`src/rtl/datapath_pkg.sv`:
```
// Shared definitions for the register-file + ALU datapath: ALU opcodes and
// the register values that power-up and reset both restore.
package datapath_pkg;

  localparam logic [2:0] ALU_ADD   = 3'b000;
  localparam logic [2:0] ALU_SUB   = 3'b001;
  localparam logic [2:0] ALU_AND   = 3'b010;
  localparam logic [2:0] ALU_OR    = 3'b011;
  localparam logic [2:0] ALU_XOR   = 3'b100;
  localparam logic [2:0] ALU_SLT   = 3'b101;
  localparam logic [2:0] ALU_NOR   = 3'b110;
  localparam logic [2:0] ALU_PASSA = 3'b111;

  localparam int NUM_REGS = 4;

  // Signed so that a width cast sign-extends -1 into all-ones at any WIDTH.
  localparam int signed RST_R0 = 0;
  localparam int signed RST_R1 = 0;
  localparam int signed RST_R2 = -1;
  localparam int signed RST_R3 = 1;

endpackage

```
`src/rtl/datapath_regfile.sv`:
```
// Four-entry register file: two asynchronous read ports, one synchronous
// write port, asynchronous reset to the package reset constants.
module datapath_regfile
  import datapath_pkg::*;
#(
  parameter int WIDTH = 32
) (
  input  logic             clk,
  input  logic             rst,
  input  logic             we,
  input  logic [1:0]       raddr1,
  input  logic [1:0]       raddr2,
  input  logic [1:0]       waddr,
  input  logic [WIDTH-1:0] wdata,
  output logic [WIDTH-1:0] rdata1,
  output logic [WIDTH-1:0] rdata2
);

  // The declaration value gives correct contents at power-up even if rst
  // is never asserted; rst restores the same values.
  logic [WIDTH-1:0] register [0:NUM_REGS-1] = '{
    WIDTH'(RST_R0), WIDTH'(RST_R1), WIDTH'(RST_R2), WIDTH'(RST_R3)
  };

  assign rdata1 = register[raddr1];
  assign rdata2 = register[raddr2];

  always_ff @(posedge clk or posedge rst) begin
    if (rst) begin
      register[0] <= WIDTH'(RST_R0);
      register[1] <= WIDTH'(RST_R1);
      register[2] <= WIDTH'(RST_R2);
      register[3] <= WIDTH'(RST_R3);
    end else if (we) begin
      register[waddr] <= wdata;
    end
  end

endmodule

```
`src/rtl/datapath.sv`:
```
// Register-file + ALU datapath: reads two registers, applies the selected ALU
// operation and optionally writes the result back; Zero flags a zero result.
module datapath
  import datapath_pkg::*;
#(
  parameter int WIDTH = 32
) (
  input  logic       clk,
  input  logic       rst,
  input  logic       wr,
  input  logic [2:0] ALUControl,
  input  logic [1:0] addr1,
  input  logic [1:0] addr2,
  input  logic [1:0] addr3,
  output logic       Zero
);

  logic [WIDTH-1:0]        rdata1;
  logic [WIDTH-1:0]        rdata2;
  logic signed [WIDTH-1:0] opa;
  logic signed [WIDTH-1:0] opb;
  logic [WIDTH-1:0]        result;

  // Results wrap modulo 2^WIDTH; only SLT needs signed interpretation.
  function automatic logic [WIDTH-1:0] alu_eval(
    input logic [2:0]              op,
    input logic signed [WIDTH-1:0] a,
    input logic signed [WIDTH-1:0] b
  );
    logic [WIDTH-1:0] r;
    r = '0;
    case (op)
      ALU_ADD:   r = a + b;
      ALU_SUB:   r = a - b;
      ALU_AND:   r = a & b;
      ALU_OR:    r = a | b;
      ALU_XOR:   r = a ^ b;
      ALU_SLT:   r = {{(WIDTH-1){1'b0}}, (a < b)};
      ALU_NOR:   r = ~(a | b);
      ALU_PASSA: r = a;
      default:   r = '0;
    endcase
    return r;
  endfunction

  datapath_regfile #(
    .WIDTH(WIDTH)
  ) rf (
    .clk    (clk),
    .rst    (rst),
    .we     (wr),
    .raddr1 (addr1),
    .raddr2 (addr2),
    .waddr  (addr3),
    .wdata  (result),
    .rdata1 (rdata1),
    .rdata2 (rdata2)
  );

  assign opa = $signed(rdata1);
  assign opb = $signed(rdata2);

  always_comb begin
    result = alu_eval(ALUControl, opa, opb);
  end

  assign Zero = (result == '0);

endmodule

```
`config.mk`:
```
export PLATFORM = asap7
export DESIGN_NAME = datapath
export DESIGN_NICKNAME = d
export VERILOG_FILES = /design/src/rtl/datapath_pkg.sv /design/src/rtl/datapath_regfile.sv /design/src/rtl/datapath.sv
export SDC_FILE = /design/constraint.sdc
export NUM_CORES = 1
export LEC_CHECK = 0
export ABC_AREA = 0
export BUFFER_PORTS_ARGS = -buffer_cell BUFx4_ASAP7_75t_R
export CORE_ASPECT_RATIO = 0.8
export CORE_UTILIZATION = 45
export CORNER = TC
export DETAILED_ROUTE_END_ITERATION = 12
export HOLD_SLACK_MARGIN = 6.0
export PLACE_DENSITY = 0.61
export SLEW_MARGIN = 0
export SYNTH_ARGS = -nofsm -noshare
export SYNTH_HDL_FRONTEND = slang
export SYNTH_SLANG_ARGS = --single-unit
```
`constraint.sdc`:
```
# times in ps, capacitances in fF
create_clock -name clk -period 2390 [get_ports clk]
set_input_delay 478 -clock clk [delete_from_list [all_inputs] [get_ports clk]]
set_output_delay 478 -clock clk [all_outputs]
set_load 3 [all_outputs]
```
==> summary.txt, run 1 <==
ANT cells: 0
Main synth FF type: DFFASRHQNx1
maxcap violations: 0
min-delay worst type: reg -> reg
WHS Path Cells: 2
first-pass detailed-route iteration total: 4
DRT antenna net count: 0
CP Data Arrival Time: 1309 ps
Die Ht: 22.53 µm
Final Hold Fails: 0
sequential area share after synthesis: 20.48%
status: finished, final reports clean
top-count cell post-synth: NAND2x1
dpl ws: 637.6 ps
clk root buf: BUFx8
global-route wire length before repair: 9.434 mm
Post-CTS Setup Bufs: 0
mapped cell area: 237.0 µm²
Die X: 27.66 µm
P_leak: 0.1650 µW
Mapped Cells: 1838
ratio of cells with drive above 1 in the final layout: 40.98%
Netlist cell types: 50
Bufs on Longest Clock Path: 2
final worst slack: 603.3 ps
later-pin clock latency in the skew report: 87 ps
dpl cells: 2052
Clk pin slew, worst setup/hold paths: 13 ps
CORE AREA: 518.3 µm²
RePlAce Congestion: 0.6378
FF-to-FF path depth: 15
Slew HR: 17.20%
DR WL/cell: 3.071 µm
post-DP HPWL: 4.488 mm
pin count of the biggest net entering global routing: 73
vias in the first global route: 15910
Synth top cells by count: NAND2x1, AND2x2, OA21x2
IO buf count: 12
net count reported at finish: 1897
fmax: 559.7 MHz
Worst Hold Launch: rf.register[87]
Synth async-reset ratio: 100.0%
most flop-heavy register: rf.register
CTS H-tree depth: 4
post-CTS sizing: 0
gr usage total: 12.26%
TritonCTS sink count: 128
crit end category: primary output
initial detailed-routing violation count: 499
Slew Limit Fails: 0
final instance area: 247.1 µm²
TritonCTS clock tree: built
largest registers: rf.register (128)
Reg2Reg Setup Slack: 1808 ps
Fin Setup TNS: 0 ps
num rows: 75
fin cells: 2084
Yosys warning count: 1
final period utilization: 74.76%
# IOs: 13
detailed-route via count: 18830
FF-to-FF Start: rf.register[1]
# setup viols final: 0
RSZ-0062 raised after global routing: false
Slew @ Worst Pin: 265.0 ps
placement-stage cell area: 240.0 µm²
flops & latches, synth: 128
Post-route DRC: 0
Hold EP: rf.register[87]
Synth-to-Final Area Change: 4.288%
Reg-to-Reg End: rf.register[28]
mean post-synth cell area: 0.1289 µm²
CP required: 1912 ps
starting density of the core: 45.72%
post-layout minimum cycle time: 1787 ps
top post-synthesis cells by area: DFFASRHQNx1, NAND2x1, AO211x2
largest area contributor in the netlist: DFFASRHQNx1
CTS Hold Bufs: 0
share of the synthesized area in the top cell type: 20.48%
Crit Path Category: in -> out
WHS: 70.68 ps
crit path launch type: input port
Clock Skews: 12.88 ps
Routed WL: 6.399 mm
Largest register FFs: 128
Pwr Density: 2174 nW/µm²
vias per cell: 9.037
grt ovf: 0
CTS Buf Count: 17
worst vdd ir: 0.0008796 V
Die Area: 623.0 µm²
critical path peak fanout: 48
[how the worst max path moves through the flow]
stage / slack, ps / endpoint / from / depth (start not counted)
after floorplan: 830 / Zero / addr2[1] / 20
after global placement: 644 / Zero / addr1[1] / 18
after detailed placement: 638 / Zero / addr1[1] / 18
after CTS: 638 / Zero / addr1[1] / 18
after global routing: 595 / Zero / addr1[1] / 18
final: 603 / Zero / addr1[1] / 18
[critical path: stages]
cell and delay, ps:
BUFx4 38, INVx3 69, BUFx3 62, AO211x2 65, AO22x1 36, INVx1 18, FAx1 32, AO221x1 41
AOI211x1 24, OR5x1 60, AO21x1 37, OA22x2 30, OA211x2 42, NOR3x1 17, AND5x1 42, AND5x1 43
AND4x2 38, BUFx4 28
[placed cells by master, fill, tap and decap left out, types with 7 or more instances in the layout]
master | synthesis | routed
AND2x2 | 187 | 187
AND3x1 | 39 | 39
AND4x1 | 21 | 21
AO211x2 | 82 | 82
AO21x1 | 110 | 110
AO221x1 | 42 | 42
AO22x1 | 21 | 21
AO31x2 | 8 | 8
AO32x1 | 18 | 18
AOI211x1 | 52 | 52
AOI21x1 | 41 | 41
BUFx16f | 0 | 16
BUFx3 | 12 | 12
BUFx4 | 0 | 12
DFFASRHQNx1 | 128 | 128
INVx1 | 71 | 70
MAJx2 | 58 | 58
NAND2x1 | 223 | 223
NAND3x1 | 8 | 8
NOR2x1 | 80 | 80
NOR3x1 | 8 | 8
OA211x2 | 81 | 81
OA21x2 | 153 | 153
OA22x2 | 8 | 8
OA31x2 | 14 | 14
OAI21x1 | 29 | 29
OR2x2 | 44 | 44
OR3x1 | 42 | 42
OR4x1 | 32 | 32
TIEHIx1 | 1 | 128
XNOR2x2 | 63 | 63
XOR2x2 | 7 | 7
[area by class of cell]
type / count / area, µm²
Clock buffer: 20 / 5.861
Clock inverter: 12 / 1.239
Fill cell: 2640 / 271.2
Inverter: 74 / 3.383
Multi-Input combinational cell: 1509 / 174.6
Sequential cell: 128 / 48.52
Tap cell: 188 / 5.482
Tie cell: 128 / 5.599
Timing Repair Buffer: 25 / 2.420
[stage by stage]
step,power [µW],util [%]
after detailed placement,442.3,46.31
after global placement,440.8,46.31
after global routing,554.1,47.68
after floorplan,407.7,-
final,537.2,47.68
after CTS,533.8,47.68
[logic make-up (layout without fill, tap and decap cells)]
group / Yosys count / after routing / synth area share [%]
other cells: 1 / 128 / 0.01846
compound gates: 681 / 681 / 38.75
simple gates: 697 / 697 / 26.75
flops: 128 / 128 / 20.48
xor+xnor: 71 / 71 / 4.811
buf+inv: 200 / 131 / 5.814
fa+ha+maj: 60 / 60 / 3.384
[power breakdown]
group          internal [µW]  switching, µW  leakage [µW]  total [µW]
sequential              87.1           22.8        0.0235         110
combinational            161            176         0.131         337
clock                   54.9           35.4        0.0108        90.3
total                    303            234         0.165         537
[layer usage]
metal  global-route usage, %  wire length, µm  up-vias
M2                     33.21             2750    10810
M6                         0               21        0
M1                         -                -     6677
M5                     1.920               71        6
M3                     21.24             2748     1267
M4                     3.879              806       73
M7                         0                0        -
(Power assumes the default switching activity.)
==> run 2, diff against run 1 <==
PLACE_DENSITY = 0.64   (was 0.61)
clock period = 1515 ps   (was 2390 ps; I/O delays follow)
==> run 2 against run 1 <==
  * Final cell count about the same
  * Combinational power up 58%
  * First-iteration DRC count up 1.6%
  * Core utilization up 0.062 points
  * Die area unchanged
  * Routed wire length down 2.0%
  * Sequential power up 57%
  * Clock power up 54%
  * Register-to-register slack worse by 870 ps
  * Setup slack worse by 410 ps
  * Sequential share of layout area about the same
  * Worst hold slack better by 0.17 ps
  * Critical path type unchanged
==> summary.txt, run 2 (synthesis gave the netlist of run 1 again) <==
crit end category: primary output
grt ovf: 0
Largest register FFs: 128
Critical Path, Cell by Cell: BUFx4, INVx5, AOI211x1, AOI211x1, NOR2x2, OR4x1, OA211x2, OA211x2, AO21x1, AOI211x1, AND5x1, AND5x1, AND5x1, AND4x2, BUFx4
pin count of the biggest net entering global routing: 81
Util after Layout: 47.74%
starting density of the core: 45.72%
gr usage total: 11.98%
RSZ-0062 raised after global routing: false
Crit Path Category: in -> out
first-pass detailed-route iteration total: 4
register share of total power: 20.5%
Routed WL: 6.270 mm
Slew @ Worst Pin: 229.2 ps
most frequent cells in the layout: NAND2x1, AND2x2, OA21x2
final period utilization: 87.20%
Die Ht: 22.53 µm
CTS Hold Bufs: 0
post-layout minimum cycle time: 1321 ps
CTS H-tree depth: 4
Fin Setup TNS: 0 ps
Die Area: 623.0 µm²
Final Hold Fails: 0
ANT cells: 0
Largest stage delay, worst path: 79 ps
DRT antenna net count: 0
min-delay worst type: reg -> reg
Pint: 476.4 µW
post-DP HPWL: 4.416 mm
# setup viols final: 0
commonest non-fill, non-tap cell in the layout: NAND2x1
Synth-to-Final Area Change: 4.424%
net switching power: 367.5 µW
Die X: 27.66 µm
Comb power frac: 63.0%
most flop-heavy register: rf.register
CTS Buf Count: 17
later-pin clock latency in the skew report: 90 ps
crit path launch type: input port
CP required: 1212 ps
vias per cell: 8.994
WHS: 70.85 ps
CP Data Arrival Time: 1018 ps
DR WL/cell: 3.007 µm
Slew HR: 28.38%
clk root buf: BUFx8
sw frac: 43.54%
final instance area: 247.5 µm²
IO buf count: 12
Pwr Density: 3411 nW/µm²
# IOs: 13
net count reported at finish: 1898
CORE AREA: 518.3 µm²
maxcap violations: 0
RePlAce Congestion: 0.6372
TritonCTS sink count: 128
fmax: 756.9 MHz
Slew Limit Fails: 0
num rows: 75
initial detailed-routing violation count: 507
post-CTS sizing: 0
critical path peak fanout: 68
status: finished, final reports clean
P_leak: 0.1652 µW
Clock Skews: 17.79 ps
placement-stage cell area: 240.3 µm²
largest registers: rf.register (128)
TritonCTS clock tree: built
Post-CTS Setup Bufs: 0
ratio of cells with drive above 1 in the final layout: 41.01%
Bufs on Longest Clock Path: 2
vias in the first global route: 15730
worst vdd ir: 0.001148 V
clock share of power: 16.5%
global-route wire length before repair: 9.258 mm
Critical-path top delay cell: INVx5
detailed-route via count: 18750
Clk pin slew, worst setup/hold paths: 13 ps
Post-route DRC: 0
[run 2: cell types whose count changed in the layout (fill, tap and decap cells not counted), sizes merged]
| cell | delta |
|---|---|
| CKINVDC | +1 |
[run 2: worst max-delay path, delay by kind of cell]
family / cells / cell delay [ps]
AOI/OAI and AO/OA: 6 / 256
buffers and inverters: 3 / 159
and+or+nand+nor: 6 / 255
[run 2: metrics by stage]
stage,total power [µW],instances,setup WS (ps)
after floorplan,643.0,1965,305.5
after global placement,694.3,2053,207.7
after detailed placement,697.3,2053,208.2
after CTS,838.4,2085,207.5
after global routing,870.1,2085,180.9
final,844.1,2085,193.9
[run 2: area by class of cell]
class                           instances  area (µm²)
Clock buffer                           19       5.686
Clock inverter                         13       1.473
Fill cell                            2683       270.9
Inverter                               74       3.383
Multi-Input combinational cell       1509       174.6
Sequential cell                       128       48.52
Tap cell                              188       5.482
Tie cell                              128       5.599
Timing Repair Buffer                   26       2.683
[run 2: path summary, 6_finish.rpt]
kind                                   from               end  slack [ps]  depth (start not counted)
max                                addr2[1]              Zero         194                         15
min                        rf.register[124]  rf.register[124]          71                          2
max reg2reg                  rf.register[1]  rf.register[124]         935                         15
min reg2reg                rf.register[124]  rf.register[124]          71                          2
max in group asynchronous               rst   rf.register[60]        1067                          3
min in group asynchronous               rst   rf.register[67]         242                          2
[run 2: power groups by stage]
stage          Clock [µW]  Sequential (µW)  Combinational (µW)
2_1_floorplan           0              170                 473
3_3_place_gp            0              174                 520
3_5_place_dp            0              174                 523
4_1_cts               141              173                 525
5_1_grt               145              175                 550
6_report              139              173                 532
[run 2: metal layers]
layer	wire [µm]	up-vias	GRT usage, %
M7	0	-	0
M6	1	0	0
M5	88	4	2.114
M4	854	85	3.849
M3	2701	1358	21.02
M2	2624	10630	31.90
M1	-	6678	-
==> run 3, diff against run 2 <==
GPL_TIMING_DRIVEN = 0   (was default)
==> run 3 against run 2 <==
  * Total power up 3.2%
  * Worst hold slack better by 0.44 ps
  * Die area unchanged
  * Critical endpoint unchanged
  * Global-route usage up 1.7 points
  * Flip-flop and latch count unchanged
  * Cell area up 3.8%
  * Highest routed layer unchanged
  * Core utilization up 1.8 points
==> summary.txt, run 3 (synthesis gave the netlist of run 1 again) <==
status: finished, final reports clean
crit path launch type: input port
CTS Buf Count: 17
Slew Limit Fails: 0
Top cell by count, worst path: AND5x1
CP required: 1212 ps
Post-route DRC: 0
Slew @ Worst Pin: 120.6 ps
RePlAce Congestion: 0.6806
CP Data Arrival Time: 1015 ps
CORE AREA: 518.3 µm²
pin count of the biggest net entering global routing: 56
Post-CTS Setup Bufs: 0
crit end category: primary output
Die Area: 623.0 µm²
num rows: 75
Bufs on Longest Clock Path: 2
grt ovf: 0
Critical-path top delay cell: AND5x1
Die Ht: 22.53 µm
RSZ-0062 raised after global routing: false
post-layout minimum cycle time: 1318 ps
FF-to-FF Start: rf.register[0]
commonest non-fill, non-tap cell in the layout: NAND2x1
final period utilization: 87.03%
Largest register FFs: 128
post-CTS sizing: 0
maxcap violations: 0
P_leak: 0.1767 µW
ratio of cells with drive above 1 in the final layout: 44.27%
first-pass detailed-route iteration total: 4
Worst Hold Launch: rf.register[127]
detailed-route via count: 19890
sw frac: 43.57%
# setup viols final: 0
vias per cell: 9.059
Synth-to-Final Area Change: 8.404%
Sequential Area: 48.52 µm²
multi-input logic area: 174.6 µm²
Critical Path, Cell by Cell: BUFx6f, BUFx6f, BUFx3, BUFx2, OA211x2, NOR2x1, INVx1, FAx1, INVx1, OA211x2, OA31x2, OA21x2, OA22x2, OA211x2, BUFx2, AND5x1, AND5x1, AND5x1, AND5x1, AND4x2, BUFx4
vias in the first global route: 16240
FF-to-FF path depth: 15
net count reported at finish: 2009
later-pin clock latency in the skew report: 80 ps
Pwr Density: 3390 nW/µm²
net switching power: 379.4 µW
DR WL/cell: 3.313 µm
Clk pin slew, worst setup/hold paths: 12 ps
most frequent cells in the layout: NAND2x1, AND2x2, OA21x2
WHS Path Cells: 2
IO buf count: 9
most flop-heavy register: rf.register
Slew HR: 62.30%
Routed WL: 7.276 mm
post-DP HPWL: 6.021 mm
register share of total power: 20.6%
initial detailed-routing violation count: 639
Crit Path Category: in -> out
largest registers: rf.register (128)
Fin Setup TNS: 0 ps
worst setup path start: addr2[1]
clock share of power: 15.7%
Util after Layout: 49.56%
TritonCTS clock tree: built
# IOs: 13
Die X: 27.66 µm
global-route wire length before repair: 10.44 mm
starting density of the core: 45.72%
worst vdd ir: 0.001001 V
Clock Skews: 8.119 ps
layout filler cell count: 2729
Comb power frac: 63.7%
critical path peak fanout: 10
Pint: 491.2 µW
Reg2Reg Setup Slack: 918 ps
DRT antenna net count: 0
Largest stage delay, worst path: 51 ps
min-delay worst type: reg -> reg
fmax: 758.5 MHz
clk root buf: BUFx8
TritonCTS sink count: 128
Final Hold Fails: 0
ANT cells: 0
CTS H-tree depth: 4
CTS Hold Bufs: 0
gr usage total: 13.71%
-- run 3: cell count changes in the layout (fill, tap and decap cells not counted), sizes merged --
cell	previous run	this run
INV	86	81
BUF	45	162
CKINVDC	1	0
-- run 3: power by group through the flow --
stage	combinational [µW]	sequential [µW]	clock, µW
floorplan	473	170	0
CTS	547	178	138
global placement	540	179	0
detailed placement	545	179	0
finish	554	180	137
global route	573	181	141
-- run 3: worst paths after layout --
kind                                     to
min                        rf.register[127]
max in group asynchronous   rf.register[60]
min reg2reg                rf.register[127]
max reg2reg                rf.register[124]
min in group asynchronous    rf.register[4]
max                                    Zero
-- run 3: critical path, delay by kind of cell --
family | cells | cell delay, ps
AO/OA/AOI/OAI | 6 | 177
adder cells (fa/ha/maj) | 1 | 41
buffers and inverters | 8 | 240
AND/OR/NAND/NOR | 6 | 243
-- run 3: routing by layer --
metal	GRT usage [%]	vias to the layer above	routed length [µm]
M1	-	6901	-
M2	36.93	11150	2931
M3	23.79	1778	3074
M4	5.507	66	1220
M5	1.131	2	48
M6	0	0	1
M7	0	-	0
-- run 3: cell type report --
class / instances / share of cell area, %
plain buffers: 126 / 4.064
clock buffers: 25 / 2.514
clock inverters: 7 / 0.2270
inverters: 74 / 1.317
multi-input cells: 1509 / 67.98
flip-flops and latches: 128 / 18.89
well taps: 188 / 2.134
tie cells: 128 / 2.179
repair buffers: 11 / 0.6981
-- run 3: stage by stage --
stage / power [µW] / cell area [µm²] / hold slack (ps) / worst slack [ps] / instances
after floorplan: 643.0 / 242.5 / 68.96 / 305.5 / 1965
after global placement: 719.6 / 248.9 / 70.46 / 209.3 / 2162
after detailed placement: 724.3 / 249.8 / 70.81 / 206.6 / 2164
after CTS: 862.0 / 256.9 / 71.09 / 206.1 / 2196
after global routing: 894.2 / 256.9 / 72.75 / 187.8 / 2196
final: 870.8 / 256.9 / 71.29 / 196.6 / 2196
